File: src/rtl/state_dispatch.sv
// state_dispatch: walks the state regfile in passes and hands live entries to the recursion engine.
// Latency: 3 cycles per done-flagged entry (RD, CHK, NEXT) and 4+ per dispatched entry (RD, CHK, DISP, NEXT).
// Backpressure: DISP holds disp_valid and disp_* until disp_ready; nothing is read meanwhile.
// Optional build macro STATE_DISPATCH_STAT_EN adds the skip_cnt statistic output.
module state_dispatch #(
  parameter int ADDR_W = 12,
  parameter int POS_W  = 5,
  parameter int DATA_W = 18
) (
  input  logic              clk,
  input  logic              rst_n,
  input  logic              start,
  input  logic [ADDR_W-1:0] num_states,
  output logic              seq_re,
  input  logic [ADDR_W-1:0] st_addr,
  input  logic [DATA_W-1:0] st_data,
  output logic              disp_valid,
  input  logic              disp_ready,
  output logic [ADDR_W-1:0] disp_addr,
  output logic [POS_W-1:0]  disp_pos,
  output logic [ADDR_W-1:0] disp_idx,
  output logic              busy,
  output logic              done,
  output logic [7:0]        pass_cnt
`ifdef STATE_DISPATCH_STAT_EN
  ,
  output logic [15:0]       skip_cnt
`endif
);

  // State word layout: done flag on top, execution position, then parameter address.
  localparam int DONE_BIT = DATA_W - 1;
  localparam int POS_LSB  = ADDR_W;
  localparam int POS_MSB  = ADDR_W + POS_W - 1;

  typedef enum logic [2:0] {
    IDLE = 3'd0,
    RD   = 3'd1,
    CHK  = 3'd2,
    DISP = 3'd3,
    NEXT = 3'd4,
    FIN  = 3'd5
  } state_t;

  state_t            state_q, state_d;
  logic [ADDR_W-1:0] idx_q, idx_d;
  logic [ADDR_W-1:0] num_q, num_d;
  logic [7:0]        pass_q, pass_d;
  logic              live_q, live_d;
  logic [ADDR_W-1:0] daddr_q, daddr_d;
  logic [POS_W-1:0]  dpos_q, dpos_d;
  logic [ADDR_W-1:0] didx_q, didx_d;

  // Entry fields decoded from the read-back word (valid only in CHK).
  logic              entry_done;
  logic [POS_W-1:0]  entry_pos;
  logic [ADDR_W-1:0] entry_addr;
  // True while the current index is not the last entry of the pass.
  logic              more_entries;

  assign entry_done   = st_data[DONE_BIT];
  assign entry_pos    = st_data[POS_MSB:POS_LSB];
  assign entry_addr   = st_data[ADDR_W-1:0];
  // num_q is never zero once past IDLE, so num_q-1 cannot underflow and
  // num_states = 2^ADDR_W-1 keeps the last index representable.
  assign more_entries = (idx_q < (num_q - ADDR_W'(1)));

`ifdef STATE_DISPATCH_STAT_EN
  logic [15:0] skip_q, skip_d;
`endif

  // State and datapath registers; reset abandons any run in progress.
  always_ff @(posedge clk or negedge rst_n) begin
    if (!rst_n) begin
      state_q <= IDLE;
      idx_q   <= '0;
      num_q   <= '0;
      pass_q  <= '0;
      live_q  <= 1'b0;
      daddr_q <= '0;
      dpos_q  <= '0;
      didx_q  <= '0;
    end else begin
      state_q <= state_d;
      idx_q   <= idx_d;
      num_q   <= num_d;
      pass_q  <= pass_d;
      live_q  <= live_d;
      daddr_q <= daddr_d;
      dpos_q  <= dpos_d;
      didx_q  <= didx_d;
    end
  end

`ifdef STATE_DISPATCH_STAT_EN
  // Skip statistic register, cleared on reset and on each accepted start.
  always_ff @(posedge clk or negedge rst_n) begin
    if (!rst_n) begin
      skip_q <= '0;
    end else begin
      skip_q <= skip_d;
    end
  end

  assign skip_cnt = skip_q;
`endif

  // Next-state and datapath update for the dispatch walk.
  always_comb begin
    state_d = state_q;
    idx_d   = idx_q;
    num_d   = num_q;
    pass_d  = pass_q;
    live_d  = live_q;
    daddr_d = daddr_q;
    dpos_d  = dpos_q;
    didx_d  = didx_q;
`ifdef STATE_DISPATCH_STAT_EN
    skip_d  = skip_q;
`endif

    case (state_q)
      IDLE: begin
        // start is only honoured here, so pulses while busy are ignored.
        if (start) begin
          num_d  = num_states;
          idx_d  = '0;
          pass_d = '0;
          live_d = 1'b0;
`ifdef STATE_DISPATCH_STAT_EN
          skip_d = '0;
`endif
          state_d = (num_states == '0) ? FIN : RD;
        end
      end

      RD: begin
        // seq_re is decoded from this state; the word arrives next cycle.
        state_d = CHK;
      end

      CHK: begin
        if (entry_done) begin
`ifdef STATE_DISPATCH_STAT_EN
          if (skip_q != 16'hFFFF) begin
            skip_d = skip_q + 16'd1;
          end
`endif
          state_d = NEXT;
        end else begin
          daddr_d = entry_addr;
          dpos_d  = entry_pos;
          didx_d  = st_addr;
          live_d  = 1'b1;
          state_d = DISP;
        end
      end

      DISP: begin
        if (disp_ready) begin
          state_d = NEXT;
        end
      end

      NEXT: begin
        if (more_entries) begin
          idx_d   = idx_q + ADDR_W'(1);
          state_d = RD;
        end else begin
          if (pass_q != 8'hFF) begin
            pass_d = pass_q + 8'd1;
          end
          // Another pass only if this one dispatched something.
          if (live_q) begin
            idx_d   = '0;
            live_d  = 1'b0;
            state_d = RD;
          end else begin
            state_d = FIN;
          end
        end
      end

      FIN: begin
        state_d = IDLE;
      end

      default: begin
        state_d = IDLE;
      end
    endcase
  end

  // Control outputs are pure state decodes, so reset clears them immediately.
  assign seq_re     = (state_q == RD);
  assign disp_valid = (state_q == DISP);
  assign busy       = (state_q != IDLE);
  assign done       = (state_q == FIN);
  assign disp_addr  = daddr_q;
  assign disp_pos   = dpos_q;
  assign disp_idx   = didx_q;
  assign pass_cnt   = pass_q;

endmodule
File: config.mk
export PLATFORM = asap7
export DESIGN_NAME = state_dispatch
export DESIGN_NICKNAME = d
export VERILOG_FILES = /design/src/rtl/state_dispatch.sv
export SDC_FILE = /design/constraint.sdc
export NUM_CORES = 1
export LEC_CHECK = 0
export BUFFER_PORTS_ARGS = -buffer_cell BUFx2_ASAP7_75t_R
export CAP_MARGIN = 20
export CORE_MARGIN = 3
export CORE_UTILIZATION = 40
export CORNER = TC
export DETAILED_ROUTE_END_ITERATION = 7
export PLACE_DENSITY = 0.74
export SKIP_CTS_REPAIR_TIMING = 1
export SYNTH_ARGS = -nofsm -noshare
export SYNTH_HDL_FRONTEND = slang
export SYNTH_SLANG_ARGS = --single-unit
File: constraint.sdc
# times in ps, capacitances in fF
create_clock -name clk -period 642 [get_ports clk]
set_clock_uncertainty 10 [all_clocks]
set_input_delay 96.3 -clock clk [delete_from_list [all_inputs] [get_ports clk]]
set_output_delay 96.3 -clock clk [all_outputs]
set_load 5 [all_outputs]
==> impl_metrics.env <==
export IMPL_cts_root_buf="BUFx4"
export IMPL_drtIter0Drc=141
export IMPL_postRouteAntennaNets=0
export IMPL_synthCells=394
export IMPL_setup_violations=0
export IMPL_pwr_share_clk=0.140
export IMPL_clkSinkCount=65
export IMPL_wl_mm=1.33
export IMPL_synth_area_leader_cell="DFFASRHQNx1"
export IMPL_ys_async_sr_fraction=1.00
export IMPL_hold_class="input port to flop"
export IMPL_final_layout_size_suffix_gt1_frac=0.319
export IMPL_synthTopCellsByArea="DFFASRHQNx1 45%, AO21x1 9.7%, NOR2x1 7.8%"
export IMPL_fp_dieW_um=17.7
export IMPL_finalCritPeriodShare=0.738
export IMPL_tightest_slew_ps=219
export IMPL_antennaDiodeCount=0
export IMPL_synth_main_ff_cell="DFFASRHQNx1"
export IMPL_grt_pass1_wl_mm=2.00
export IMPL_grt_ovfl_total=0
export IMPL_ctsLongestPathBuffers=2
export IMPL_critical_path_class="flop to flop"
export IMPL_critPathArrivalTime_ps=509
export IMPL_clk_pin_slew_ps=24
export IMPL_wl_per_cell_um=2.10
export IMPL_required_ps=678
export IMPL_worst_hold_slack_ps=40.7
export IMPL_synthToLayoutAreaGrowth_pct=22.4
export IMPL_port_buffers=86
export IMPL_final_common_cell="BUFx2"
export IMPL_drc=0
export IMPL_p_leak_nw=44.8
export IMPL_cts_tree="done"
export IMPL_end_kind="flop"
export IMPL_slew_headroom=0.314
export IMPL_core_um2=132
export IMPL_switching_share=0.437
export IMPL_setup_tns_ps=0
export IMPL_power_density_nw_per_um2=9310
export IMPL_synth_seq_cells=65
export IMPL_ir_worst_vdd_mv=4.05
export IMPL_yosys_warnings=1
export IMPL_internal_power_mw=0.351
export IMPL_grt_use_total=0.0497
export IMPL_rows=42
export IMPL_max_freq_mhz=2110
export IMPL_start_util=0.414
export IMPL_outcome="finished, final reports clean"
export IMPL_slew_violations=0
export IMPL_syn_avg_cell_area_um2=0.139
export IMPL_syn_area_um2=54.8
export IMPL_path_max_fanout=13
export IMPL_firstDrtPassIters=4
export IMPL_gp_congestion=0.534
export IMPL_hold_viol=0
export IMPL_rsz0062_at_grt="no"
export IMPL_grt_max_degree=66
export IMPL_cap_violations=0
export IMPL_seq_area_frac_synth=0.450
export IMPL_layout_nets=589
export IMPL_p_switching_mw=0.273
export IMPL_grt_pass1_vias=3780
export IMPL_cts_made_buffers=9
export IMPL_clk_latency_ps=63
export IMPL_die_area_um2=313
export IMPL_dp_hpwl_mm=1.04
export IMPL_layout_common_cells="86 x BUFx2, 65 x DFFASRHQNx1, 65 x TIEHIx1, 64 x INVx1, 61 x AO21x1"
export IMPL_die_y_um=17.7
export IMPL_start_kind="flop"
export IMPL_yosysTopAreaCellShare=0.450
export IMPL_vias_per_cell=6.64
export IMPL_h_tree_depth=3
export IMPL_io_pins=87
export IMPL_comb_power_share=0.514
export IMPL_ys_types=43
export IMPL_rrSetupSlack_ps=168
export IMPL_pwr_share_seq=0.345
export IMPL_dr_total_vias=4197
export IMPL_fin_crit_ps=474
==> final timing paths <==
path	depth (start not counted)	startpoint	endpoint
worst max-delay path	9	num_q[1]	idx_q[9]
worst min-delay path	2	st_addr[6]	disp_idx[6]
worst max register to register	9	num_q[1]	idx_q[9]
worst min register to register	1	pass_cnt[7]	pass_cnt[7]
max in group asynchronous	2	rst_n	idx_q[5]
min in group asynchronous	2	rst_n	disp_addr[2]
==> flip-flops by register name, indices dropped and copies added (netlist names) <==
signal     flops
disp_idx      12
idx_q         12
disp_addr     12
live_q         1
state_q        3
pass_cnt       8
disp_pos       5
num_q         12
==> cells by family (layout without fill, tap and decap cells) <==
logic type               count (synthesis)  count (layout)  synth area share
adder cells (fa/ha/maj)                  2               2           0.00479
XOR/XNOR                                11              11            0.0325
AO/OA/AOI/OAI                          113             113             0.221
other                                    1              65          0.000799
AND/OR/NAND/NOR                        123             123             0.218
buffers and inverters                   79             169            0.0737
flip-flops                              65              65             0.450
==> Yosys cell counts, types with 5 or more instances <==
cell type,instances
DFFASRHQNx1,65
INVx1,64
AO21x1,61
NOR2x1,49
AND2x2,14
OA21x2,13
AND3x1,11
BUFx2,11
OR3x1,11
OR2x2,9
OR4x1,8
XNOR2x2,7
OAI21x1,6
AND5x1,5
OA211x2,5
==> power groups by stage <==
stage | Combinational (mW) | Clock [mW] | Sequential (mW)
5_1_grt | 0.336 | 0.0927 | 0.219
3_3_place_gp | 0.319 | 0 | 0.216
3_5_place_dp | 0.322 | 0 | 0.218
2_1_floorplan | 0.266 | 0 | 0.209
4_1_cts | 0.323 | 0.0893 | 0.215
6_report | 0.321 | 0.0876 | 0.216
==> per-layer routing <==
metal / track usage / routed length (um)
M2: 0.0955 / 416
M5: 0.0325 / 127
M3: 0.0954 / 624
M4: 0.0211 / 155
M7: 0 / 0
M6: 0 / 0
==> layout make-up <==
type                            count  area (um^2)
Clock buffer                       11         1.30
Clock inverter                      5        0.452
Fill cell                         679         65.2
Inverter                           65         2.86
Multi-Input combinational cell    249         26.0
Sequential cell                    65         24.6
Tap cell                           84         2.45
Tie cell                           65         2.84
Timing Repair Buffer               88         6.44
==> worst max-delay path: stages, from the launching register on <==
cell and delay, ps:
DFFASRHQNx1 83, AND5x2 63, AND5x1 48, XNOR2x2 42
XNOR2x1 22, OR4x1 33, AO21x2 37, NAND2x2 35
AO21x1 43, OA31x2 37
==> metrics by stage <==
step                      std cells  cell area (um^2)  power (mW)  utilization  worst slack (ps)
after CTS                       632              67.0       0.628        0.507               170
after global placement          616              65.3       0.536        0.493               183
after global routing            632              67.0       0.648        0.507               156
final                           632              67.0       0.624        0.507               168
after detailed placement        616              65.3       0.540        0.493               174
after floorplan                 458              57.6       0.475            -               200
Power figures use the tool's default switching activity.
